**src/rtl/mss_uart_fabric_rx.sv**
```systemverilog
// Fabric-side 8N1 receiver for the MSS MMUART TXD line: 16x oversampled decode
// feeding a small show-ahead FIFO with framing-error pulse and sticky overflow.
module mss_uart_fabric_rx #(
  parameter int BAUD_DIV   = 27,
  parameter int FIFO_DEPTH = 4
) (
  input  logic                          CLK_BASE,
  input  logic                          FAB_RESET_N,
  input  logic                          MMUART_TXD_M2F,
  output logic [7:0]                    RX_DATA,
  output logic                          RX_VALID,
  input  logic                          RX_READY,
  output logic [$clog2(FIFO_DEPTH):0]   RX_COUNT,
  output logic                          FERR,
  output logic                          OVF,
  input  logic                          OVF_CLR,
  output logic                          BUSY
);

  localparam int PW = $clog2(FIFO_DEPTH);
  localparam int CW = PW + 1;
  localparam logic [11:0]   TICK_LAST = 12'(BAUD_DIV - 1);
  localparam logic [CW-1:0] FULL_CNT  = CW'(FIFO_DEPTH);

  typedef enum logic [2:0] {
    IDLE      = 3'd0,
    START     = 3'd1,
    DATA      = 3'd2,
    STOP      = 3'd3,
    WAIT_HIGH = 3'd4
  } state_t;

  logic          sync1_r;
  logic          sync2_r;
  logic          prev_r;
  logic [11:0]   tick_cnt_r;
  state_t        state_r;
  logic [3:0]    samp_r;
  logic [2:0]    bit_idx_r;
  logic [7:0]    shift_r;
  logic          ferr_r;
  logic          busy_r;
  logic [7:0]    mem_r [FIFO_DEPTH];
  logic [PW-1:0] wr_ptr_r;
  logic [PW-1:0] rd_ptr_r;
  logic [CW-1:0] count_r;
  logic          valid_r;
  logic          ovf_r;

  logic          tick_s;
  logic          fall_s;
  logic          start_s;
  logic          stop_smp_s;
  logic          push_s;
  logic          pop_s;
  logic          full_s;
  logic          wr_s;
  logic          ovf_set_s;
  logic [CW-1:0] count_next_s;

  // Two-flop synchronizer plus one delayed copy for falling-edge detection
  always_ff @(posedge CLK_BASE or negedge FAB_RESET_N) begin
    if (!FAB_RESET_N) begin
      sync1_r <= 1'b1;
      sync2_r <= 1'b1;
      prev_r  <= 1'b1;
    end else begin
      sync1_r <= MMUART_TXD_M2F;
      sync2_r <= sync1_r;
      prev_r  <= sync2_r;
    end
  end

  // Control strobes and FIFO handshake decode
  always_comb begin
    tick_s     = (tick_cnt_r == TICK_LAST);
    fall_s     = prev_r & ~sync2_r;
    start_s    = (state_r == IDLE) && fall_s;
    stop_smp_s = (state_r == STOP) && tick_s && (samp_r == 4'd15);
    push_s     = stop_smp_s && sync2_r;
    pop_s      = valid_r && RX_READY;
    full_s     = (count_r == FULL_CNT);
    wr_s       = push_s && (!full_s || pop_s);
    ovf_set_s  = push_s && full_s && !pop_s;
    if (wr_s && !pop_s) begin
      count_next_s = count_r + CW'(1);
    end else if (!wr_s && pop_s) begin
      count_next_s = count_r - CW'(1);
    end else begin
      count_next_s = count_r;
    end
  end

  // Free-running oversample tick, re-phased to the detected start edge
  always_ff @(posedge CLK_BASE or negedge FAB_RESET_N) begin
    if (!FAB_RESET_N) begin
      tick_cnt_r <= 12'd0;
    end else if (start_s || tick_s) begin
      tick_cnt_r <= 12'd0;
    end else begin
      tick_cnt_r <= tick_cnt_r + 12'd1;
    end
  end

  // Receiver FSM: start validation at mid-bit, then one sample per 16 ticks
  always_ff @(posedge CLK_BASE or negedge FAB_RESET_N) begin
    if (!FAB_RESET_N) begin
      state_r   <= IDLE;
      samp_r    <= 4'd0;
      bit_idx_r <= 3'd0;
      shift_r   <= 8'h00;
      ferr_r    <= 1'b0;
      busy_r    <= 1'b0;
    end else begin
      ferr_r <= 1'b0;
      case (state_r)
        IDLE: begin
          if (fall_s) begin
            state_r <= START;
            samp_r  <= 4'd0;
            busy_r  <= 1'b1;
          end
        end
        START: begin
          if (tick_s) begin
            if (samp_r == 4'd7) begin
              samp_r <= 4'd0;
              if (!sync2_r) begin
                state_r   <= DATA;
                bit_idx_r <= 3'd0;
              end else begin
                state_r <= IDLE;
                busy_r  <= 1'b0;
              end
            end else begin
              samp_r <= samp_r + 4'd1;
            end
          end
        end
        DATA: begin
          if (tick_s) begin
            if (samp_r == 4'd15) begin
              samp_r  <= 4'd0;
              shift_r <= {sync2_r, shift_r[7:1]};
              if (bit_idx_r == 3'd7) begin
                state_r <= STOP;
              end else begin
                bit_idx_r <= bit_idx_r + 3'd1;
              end
            end else begin
              samp_r <= samp_r + 4'd1;
            end
          end
        end
        STOP: begin
          if (tick_s) begin
            if (samp_r == 4'd15) begin
              samp_r <= 4'd0;
              if (sync2_r) begin
                state_r <= IDLE;
                busy_r  <= 1'b0;
              end else begin
                ferr_r  <= 1'b1;
                state_r <= WAIT_HIGH;
              end
            end else begin
              samp_r <= samp_r + 4'd1;
            end
          end
        end
        // A held-low line (break) must return high before a new frame is hunted
        WAIT_HIGH: begin
          if (sync2_r) begin
            state_r <= IDLE;
            busy_r  <= 1'b0;
          end
        end
        default: begin
          state_r <= IDLE;
          busy_r  <= 1'b0;
        end
      endcase
    end
  end

  // Receive FIFO storage, pointers, occupancy and sticky overflow
  always_ff @(posedge CLK_BASE or negedge FAB_RESET_N) begin
    if (!FAB_RESET_N) begin
      for (int i = 0; i < FIFO_DEPTH; i++) begin
        mem_r[i] <= 8'h00;
      end
      wr_ptr_r <= '0;
      rd_ptr_r <= '0;
      count_r  <= '0;
      valid_r  <= 1'b0;
      ovf_r    <= 1'b0;
    end else begin
      if (wr_s) begin
        mem_r[wr_ptr_r] <= shift_r;
        wr_ptr_r        <= wr_ptr_r + PW'(1);
      end
      if (pop_s) begin
        rd_ptr_r <= rd_ptr_r + PW'(1);
      end
      count_r <= count_next_s;
      valid_r <= (count_next_s != '0);
      if (ovf_set_s) begin
        ovf_r <= 1'b1;
      end else if (OVF_CLR) begin
        ovf_r <= 1'b0;
      end
    end
  end

  assign RX_DATA  = mem_r[rd_ptr_r];
  assign RX_VALID = valid_r;
  assign RX_COUNT = count_r;
  assign FERR     = ferr_r;
  assign OVF      = ovf_r;
  assign BUSY     = busy_r;

endmodule

```
**config.mk**
```make
export PLATFORM = ihp-sg13g2
export DESIGN_NAME = mss_uart_fabric_rx
export DESIGN_NICKNAME = d
export VERILOG_FILES = /design/src/rtl/mss_uart_fabric_rx.sv
export SDC_FILE = /design/constraint.sdc
export NUM_CORES = 1
export LEC_CHECK = 0
export BUFFER_PORTS_ARGS = -buffer_cell sg13g2_buf_2
export CORE_MARGIN = 20
export CORE_UTILIZATION = 60
export CTS_CLUSTER_DIAMETER = 60
export DETAILED_ROUTE_END_ITERATION = 10
export PLACE_DENSITY = 0.86
export SYNTH_ARGS = -nofsm -noshare
export SYNTH_HDL_FRONTEND = slang
export SYNTH_SLANG_ARGS = --single-unit
```
**constraint.sdc**
```tcl
create_clock -name CLK_BASE -period 4.7 [get_ports CLK_BASE]
set_clock_uncertainty 0.2 [all_clocks]
set_input_delay 0.94 -clock CLK_BASE [delete_from_list [all_inputs] [get_ports CLK_BASE]]
set_output_delay 0.94 -clock CLK_BASE [all_outputs]
set_load 0.01 [all_outputs]
```
# == Word-level counts from Yosys, hierarchy flattened ==
# Index checks and enable logic that the tools add are counted.
# totals
inputBits,5
register_bits,76
# classes
add_sub_neg,7
n_eq_ne,21
magnitude_cmp,3
n_mux,47
n_reduce_logical,27
n_bitwise,5
# ops
cell,n
$mux 3,18
$bwmux 32,1
$mux 8,3
$mux 4,5
$ne 2x2->1 const B,10
$bmux 8 s2,1
$demux 8 s2,1
$pmux 3 s5,1
$add 12x1->12 const B,1
$eq 12x5->1 const B,1
$mux 1,12
$mux 12,1
$pmux 4 s3,1
$logic_and 1x1->1,11
$eq 3x3->1 const B,3
$reduce_and 9->1,1
$reduce_and 7->1,1
$add 3x1->3 const B,2
$eq 3x2->1 const B,2
$ge 3x3->1 const B,2
$not 2->3,2
$pmux 3 s2,1
$reduce_and 6->1,1
$reduce_bool 3->1,2
19 further kinds,26

# == Depth between registers and ports, before layout ==
# Gate-level depths: netlist (run 1).
# logic_depth
depth_word,10
ltp_mapped,7

# == Worst setup path before layout (run 1) ==
# OpenSTA, ideal clock, no wires.
# synth_timing
kind,input to register
startpoint,input RX_READY
endpoint,register mem_r[17] in the netlist's numbering
path_buffers,0
arrival_time_ps,1828
setup_ps,122
path_stages,5
slack_ps,2550
required_time_ps,4378
cell_sequence,nand2_1 -> nand3_1 -> nand4_1 -> nor2_2 -> mux2_1
# synth_via
elab_chain_cells,3
# synth_lines
item,line,rtl
start: declaration,12,"input logic RX_READY,"
$logic_and 1x1->1,81,pop_s = valid_r && RX_READY;
$logic_or 1x1->1,83,wr_s = push_s && (!full_s || pop_s);
$logic_and 1x1->1,83,
end signal: indexed assignment,199,mem_r[wr_ptr_r] <= shift_r;
end: declaration,43,logic [7:0] mem_r [FIFO_DEPTH];
# Every way passes these cells.
# A chain may end at the register's enable or synchronous reset.

# == Final worst setup path (run 1) ==
# layout_timing
startpoint,register rd_ptr_r[0]
endpoint,output RX_DATA[7]
# layout_via
elab_chain_cells,4
# layout_lines
item,line,rtl
start: declaration,45,logic [PW-1:0] rd_ptr_r;
start signal: assignment,203,rd_ptr_r <= rd_ptr_r + PW'(1);
$not 2->3 (implied by the code),215,assign RX_DATA = mem_r[rd_ptr_r];
$bmux 8 s2,215,
$mux 8 (implied by the code) (2 in a row),215,
end: declaration,10,"output logic [7:0] RX_DATA,"
# Every way passes these cells. The select of a mux whose other input is x is not followed.

==> results of run 1 <==
synthesized netlist by cell type, drive strengths merged, types with 7 or more instances:
master / count / share of area
dfrbpq: 76 / 0.57
o21ai: 13 / 0.018
nand3: 15 / 0.021
mux2: 40 / 0.11
nor4: 8 / 0.015
nand2: 16 / 0.018
mux4: 8 / 0.047
inv: 12 / 0.010
xnor2: 11 / 0.025
buf: 12 / 0.016
nand4: 11 / 0.018
a21oi: 8 / 0.011
a22oi: 7 / 0.012
nor2: 27 / 0.031
path summary, 6_finish.rpt:
path | from | end | slack [ns] | depth (start not counted)
max | rd_ptr_r[0]$_DFFE_PN0P_ | RX_DATA[7] | 2.24 | 3
min | rd_ptr_r[1]$_DFFE_PN0P_ | rd_ptr_r[1]$_DFFE_PN0P_ | 0.09 | 1
max reg2reg | samp_r[0]$_DFFE_PN0P_ | mem_r[1]$_DFFE_PN0P_ | 2.52 | 5
min reg2reg | rd_ptr_r[1]$_DFFE_PN0P_ | rd_ptr_r[1]$_DFFE_PN0P_ | 0.09 | 1
max in group asynchronous | FAB_RESET_N | mem_r[19]$_DFFE_PN0P_ | 2.63 | 6
min in group asynchronous | FAB_RESET_N | tick_cnt_r[2]$_DFF_PN0_ | 0.64 | 1
cell type report:
type / instances / area (sq um)
flip-flops and latches: 76 / 3720
fillers: 456 / 3030
multi-input cells: 206 / 2610
clock buffers: 17 / 392
repair buffers: 41 / 343
inverters: 12 / 65.3
clock inverters: 4 / 21.8
layout by cell type (no fill, tap or decap), types with 2 or more instances in the layout:
cell / count
nor4_1: 7
o21ai_1: 13
mux4_1: 8
and3_1: 2
xor2_1: 6
dfrbpq_1: 76
inv_1: 16
and2_1: 5
nand2b_1: 3
or4_1: 3
buf_8: 16
a21oi_1: 8
nor3_1: 6
nor2b_1: 3
mux2_1: 40
xnor2_1: 11
nand3_1: 15
buf_2: 20
a221oi_1: 3
or2_1: 2
nor2_1: 26
nand2_1: 16
nand4_1: 11
a22oi_1: 7
buf_1: 20
or3_1: 3
nand3b_1: 4
stage by stage:
stage	hold slack (ns)	utilization	std cells
2_1_floorplan	-0.0164	-	306
3_3_place_gp	-0.0139	0.660	334
3_5_place_dp	-0.0139	0.660	334
4_1_cts	0.0864	0.703	356
5_1_grt	0.103	0.703	356
6_report	0.0863	0.703	356
logic make-up (layout without fill, tap and decap cells):
| group | after synthesis | in the layout | synth area share |
|---|---|---|---|
| AND/OR/NAND/NOR | 109 | 109 | 0.156 |
| multiplexers | 48 | 48 | 0.158 |
| XOR/XNOR | 17 | 17 | 0.0379 |
| buffers and inverters | 24 | 74 | 0.0257 |
| AO/OA/AOI/OAI | 32 | 32 | 0.0496 |
| flip-flops | 76 | 76 | 0.572 |
state kept, by name, indices dropped and copies added (netlist names):
name,cells
BUSY,1
FERR,1
OVF,1
RX_COUNT,3
RX_VALID,1
bit_idx_r,3
mem_r,32
prev_r,1
rd_ptr_r,2
samp_r,4
shift_r,8
state_r,3
sync1_r,1
sync2_r,1
tick_cnt_r,12
wr_ptr_r,2
report_power, final:
part | switching [uW] | internal, uW
logic | 142 | 158
registers | 49.8 | 968
clock network | 166 | 259
routing by layer:
metal	global-route usage	vias to the layer above
Metal4	0.000658	0
Metal2	0.165	1113
Metal3	0.100	51
Metal1	-	1272
Metal5	0	-
repair_timing:
item / CTS / global route
hold buffers: 1 / 0
hold endpoints to repair: 1 / 0
setup buffers: 0 / 0
==> metrics.yaml, run 1 <==
detailed_routing:
  wl_metal3_mm: 4.02
  topRoutingLayerUsed: "Metal4"
  viasPerCell: 6.84
  wl_metal2_mm: 5.16
  dr.pass1.iters: 5
  route.metal4.wl_um: 232
  routed_wl_mm: 9.42
  wl_per_cell_um: 26.5
  ant_nets: 0
  vias: 2436
  drt-initial-drc-count: 216
  remaining_drc_errors: 0
placement:
  post-place-ws_ns: 2.28
  dpl.hpwl_mm: 6.91
  placed_area_sq_um: 6730
  io_buffers: 19
  gp_congestion: 0.491
layout:
  final_area_sq_um: 7160
  num_antenna_cells: 0
  synthToLayoutAreaGrowth_pct: 10.1
  nets: 359
  drive_gt1_frac: 0.110
global_routing:
  track_usage: 0.0645
  grt_max_degree: 17
  grt_pass1_vias: 2515
  overflow: 0
  grt_first_pass_wirelength_mm: 15.5
  grt_antenna_before_repair: 0
pwr:
  ir_drop_mv: 2.26
  p_leak_uw: 0.232
  finalPower_uw: 1740
  powerDensity_nw_per_um2: 244
clocking:
  cts.sinks: 76
  cts_tree: "built"
  clk_latency_ns: 0.33
  cts_max_path_buffers: 2
  cts-root-buf: "buf_4"
  cts_resized: 0
  cts_buffers: 17
  cts_htree_levels: 4
  path_clk_slew_ns: 0.03
critical_path:
  cp_top_family: "buffers and inverters"
  cp_cell_sequence: "buf_1 > mux4_1 > buf_2"
  timing.critical_path.to_type: "output port"
  crit_path_start_kind: "flip-flop"
  critical_path_arrival_ns: 1.32
  critPathMaxStageDelay_ns: 0.35
  critPathBufInv: 2
  worst_path_max_delay_cell: "buf_1"
  path_class: "reg -> out"
  worstPathMaxFanout: 8
  cp.required_ns: 3.56
sta:
  final_max_slew_viol_count: 0
  fin_setup_tns_ns: 0
  finalCritPeriodShare: 0.523
  final-setup-viol-count: 0
  layout_min_cycle_time_ns: 2.46
  finalWorstSetupSlack_ns: 2.24
  rsz0062_at_grt: "false"
  fmax_mhz: 407
  timing.slew.headroom: 0.735
  drv_fanout: 1
  tightestPinTransition_ns: 0.665
  hold_viol: 0
floorplanning:
  die_area_sq_um: 20800
  row_count: 26
  die_x_um: 144
  start_util: 0.638
  tap_cells: 0
  die_y_um: 144
  core-area_sq_um: 10200
  io_pins: 20
logic_synthesis:
  synth-seq-area-share: 0.572
  synth.cell_area_sq_um: 6500
  ys_seq_elements: 76
  syn-instance-count: 306
  yosysUniqueCellTypes: 31
  yosysWarnings: 1
  syn-num-nets: 311
  ys.flop_type: "dfrbpq_1"
  avgSynthCellArea_sq_um: 21.3
outcome:
  violations: "fanout limit"
  status: "finished, violations left"
run:
  max_cap_viol_count: 0
worst_hold_path:
  hold_path_class: "reg -> reg"
Note: power is estimated with default switching activity, not from simulation.
==> run 2, diff against run 1 <==
Clock period 4.7 ns to 2.5 ns, I/O delays scaled along.
==> run 2 against run 1 <==
The flow still finishes with violations (fanout limit). Critical endpoint unchanged. Die area is the same. Cell area grew 0.10%. Critical path depth is the same.
==> metrics.yaml, run 2 (synthesis results as in run 1) <==
sta:
  fin_setup_tns_ns: 0  # unchanged
  fmax_mhz: 492
  hold_viol: 0  # unchanged
  whs_ns: 0.00346  # -0.0829 ns
  finalWorstSetupSlack_ns: 0.469  # -1.77 ns
  final-setup-viol-count: 0  # unchanged
  timing.slew.headroom: 0.821  # +0.0864
  rsz0062_at_grt: "false"
  drv_fanout: 1  # unchanged
  final_max_slew_viol_count: 0  # unchanged
  tightestPinTransition_ns: 0.448  # -0.217 ns
  finalCritPeriodShare: 0.812
  layout_min_cycle_time_ns: 2.03
critical_path:
  timing.critical_path.to_type: "output port"
  worstPathMaxFanout: 8  # unchanged
  path_class: "reg -> out"
  critical_path_arrival_ns: 1.33  # about the same
  cp.required_ns: 1.80  # -1.76 ns
  crit_path_start_kind: "flip-flop"
pwr:
  p_leak_uw: 0.235  # +1.5%
  powerDensity_nw_per_um2: 457  # +88%
  ir_drop_mv: 3.57  # +58%
  finalPower_uw: 3280  # +88%
clocking:
  path_clk_slew_ns: 0.03  # about the same
  cts_htree_levels: 4  # unchanged
  clk_latency_ns: 0.33  # about the same
  cts_buffers: 17  # unchanged
  cts_tree: "built"
  cts_hold_buffers: 0  # -1
  postCtsSetupBuffers: 0  # unchanged
  cts.sinks: 76  # unchanged
  cts-root-buf: "buf_4"
  cts_resized: 0  # unchanged
  cts_max_path_buffers: 2  # unchanged
floorplanning:
  io_pins: 20  # unchanged
  core-area_sq_um: 10200  # unchanged
  tap_cells: 0  # unchanged
  die_y_um: 144  # unchanged
  row_count: 26  # unchanged
  start_util: 0.638  # unchanged
  die_area_sq_um: 20800  # unchanged
  die_x_um: 144  # unchanged
layout:
  num_antenna_cells: 0  # unchanged
  nets: 361  # +0.56%
  regMostFlops: "mem_r"
  top_regs: "mem_r (32), tick_cnt_r (12), shift_r (8)"
  final_common_cell: "dfrbpq_1"
  synthToLayoutAreaGrowth_pct: 10.2
  regArea_sq_um: 3720  # unchanged
  final_cell_mix: "76 x dfrbpq_1, 40 x mux2_1, 26 x nor2_1"
  largest_reg_flops: 32  # unchanged
  finalNonFillerCells: 358  # +0.56%
  multi_input_area_sq_um: 2610  # unchanged
  drive_gt1_frac: 0.112  # +0.00218
  nFillCells: 431  # -5.5%
placement:
  dp.cells: 337  # +0.90%
  post-place-ws_ns: 0.614  # -1.67 ns
  gp_congestion: 0.487  # -0.88%
  dpl.hpwl_mm: 7.23  # +4.7%
  io_buffers: 19  # unchanged
worst_hold_path:
  hold_path_class: "reg -> reg"
detailed_routing:
  drt-initial-drc-count: 115  # -47%
  wl_per_cell_um: 27.6  # +4.2%
  remaining_drc_errors: 0  # unchanged
  route.metal4.wl_um: 324  # +40%
  ant_nets: 0  # unchanged
  viasPerCell: 6.98  # +2.0%
  vias: 2499  # +2.6%
  wl_metal3_mm: 4.16  # +3.5%
  dr.pass1.iters: 4  # -1
  routed_wl_mm: 9.87  # +4.8%
  wl_metal2_mm: 5.38  # +4.2%
  topRoutingLayerUsed: "Metal4"
global_routing:
  overflow: 0  # unchanged
  grt_antenna_before_repair: 0  # unchanged
  grt_pass1_vias: 2546  # +1.2%
  track_usage: 0.0673  # +0.00280
  grt_max_degree: 17  # unchanged
  grt_first_pass_wirelength_mm: 16.0  # +3.5%
outcome:
  violations: "fanout limit"
  status: "finished, violations left"
run:
  max_cap_viol_count: 0  # unchanged
## run 2: cell count changes in the layout (fill, tap and decap cells not counted), sizes merged
cell and change:
buf +3, dlygate4sd3 -1
## run 2: final cells by class
class / count / share of cell area
Clock buffer: 17 / 0.0547
Inverter: 12 / 0.00911
Clock inverter: 4 / 0.00304
Sequential cell: 76 / 0.519
Timing Repair Buffer: 43 / 0.0489
Multi-Input combinational cell: 206 / 0.365
## run 2: metal layers
metal / GRT usage / vias up
Metal2: 0.174 / 1151
Metal4: 0.00153 / 0
Metal5: 0 / -
Metal1: - / 1279
Metal3: 0.102 / 69
## run 2: power by group
group / total (uW) / internal, uW / switching, uW
clock: 794 / 487 / 308
combinational: 573 / 297 / 276
sequential: 1910 / 1820 / 91.7
total: 3280 / 2600 / 675
## run 2: stage by stage
step | utilization | instance area [sq um]
floorplan | - | 6500
global placement | 0.663 | 6750
detailed placement | 0.663 | 6750
CTS | 0.703 | 7170
global route | 0.703 | 7170
finish | 0.703 | 7170
## run 2: critical path, cell delays in order (launching register included)
cell      delay (ns)
dfrbpq_1        0.21
buf_1           0.35
mux4_1          0.34
buf_2           0.10
## run 2: worst paths after layout
check	to	cells past startpoint	start	slack, ns
worst max-delay path	RX_DATA[7]	3	rd_ptr_r[0]$_DFFE_PN0P_	0.47
worst min-delay path	sync2_r$_DFF_PN1_	0	sync1_r$_DFF_PN1_	0.003
worst max register to register	mem_r[17]$_DFFE_PN0P_	5	tick_cnt_r[0]$_DFF_PN0_	0.59
worst min register to register	sync2_r$_DFF_PN1_	0	sync1_r$_DFF_PN1_	0.003
max in group asynchronous	mem_r[26]$_DFFE_PN0P_	4	FAB_RESET_N	1.28
min in group asynchronous	tick_cnt_r[11]$_DFF_PN0_	1	FAB_RESET_N	0.20
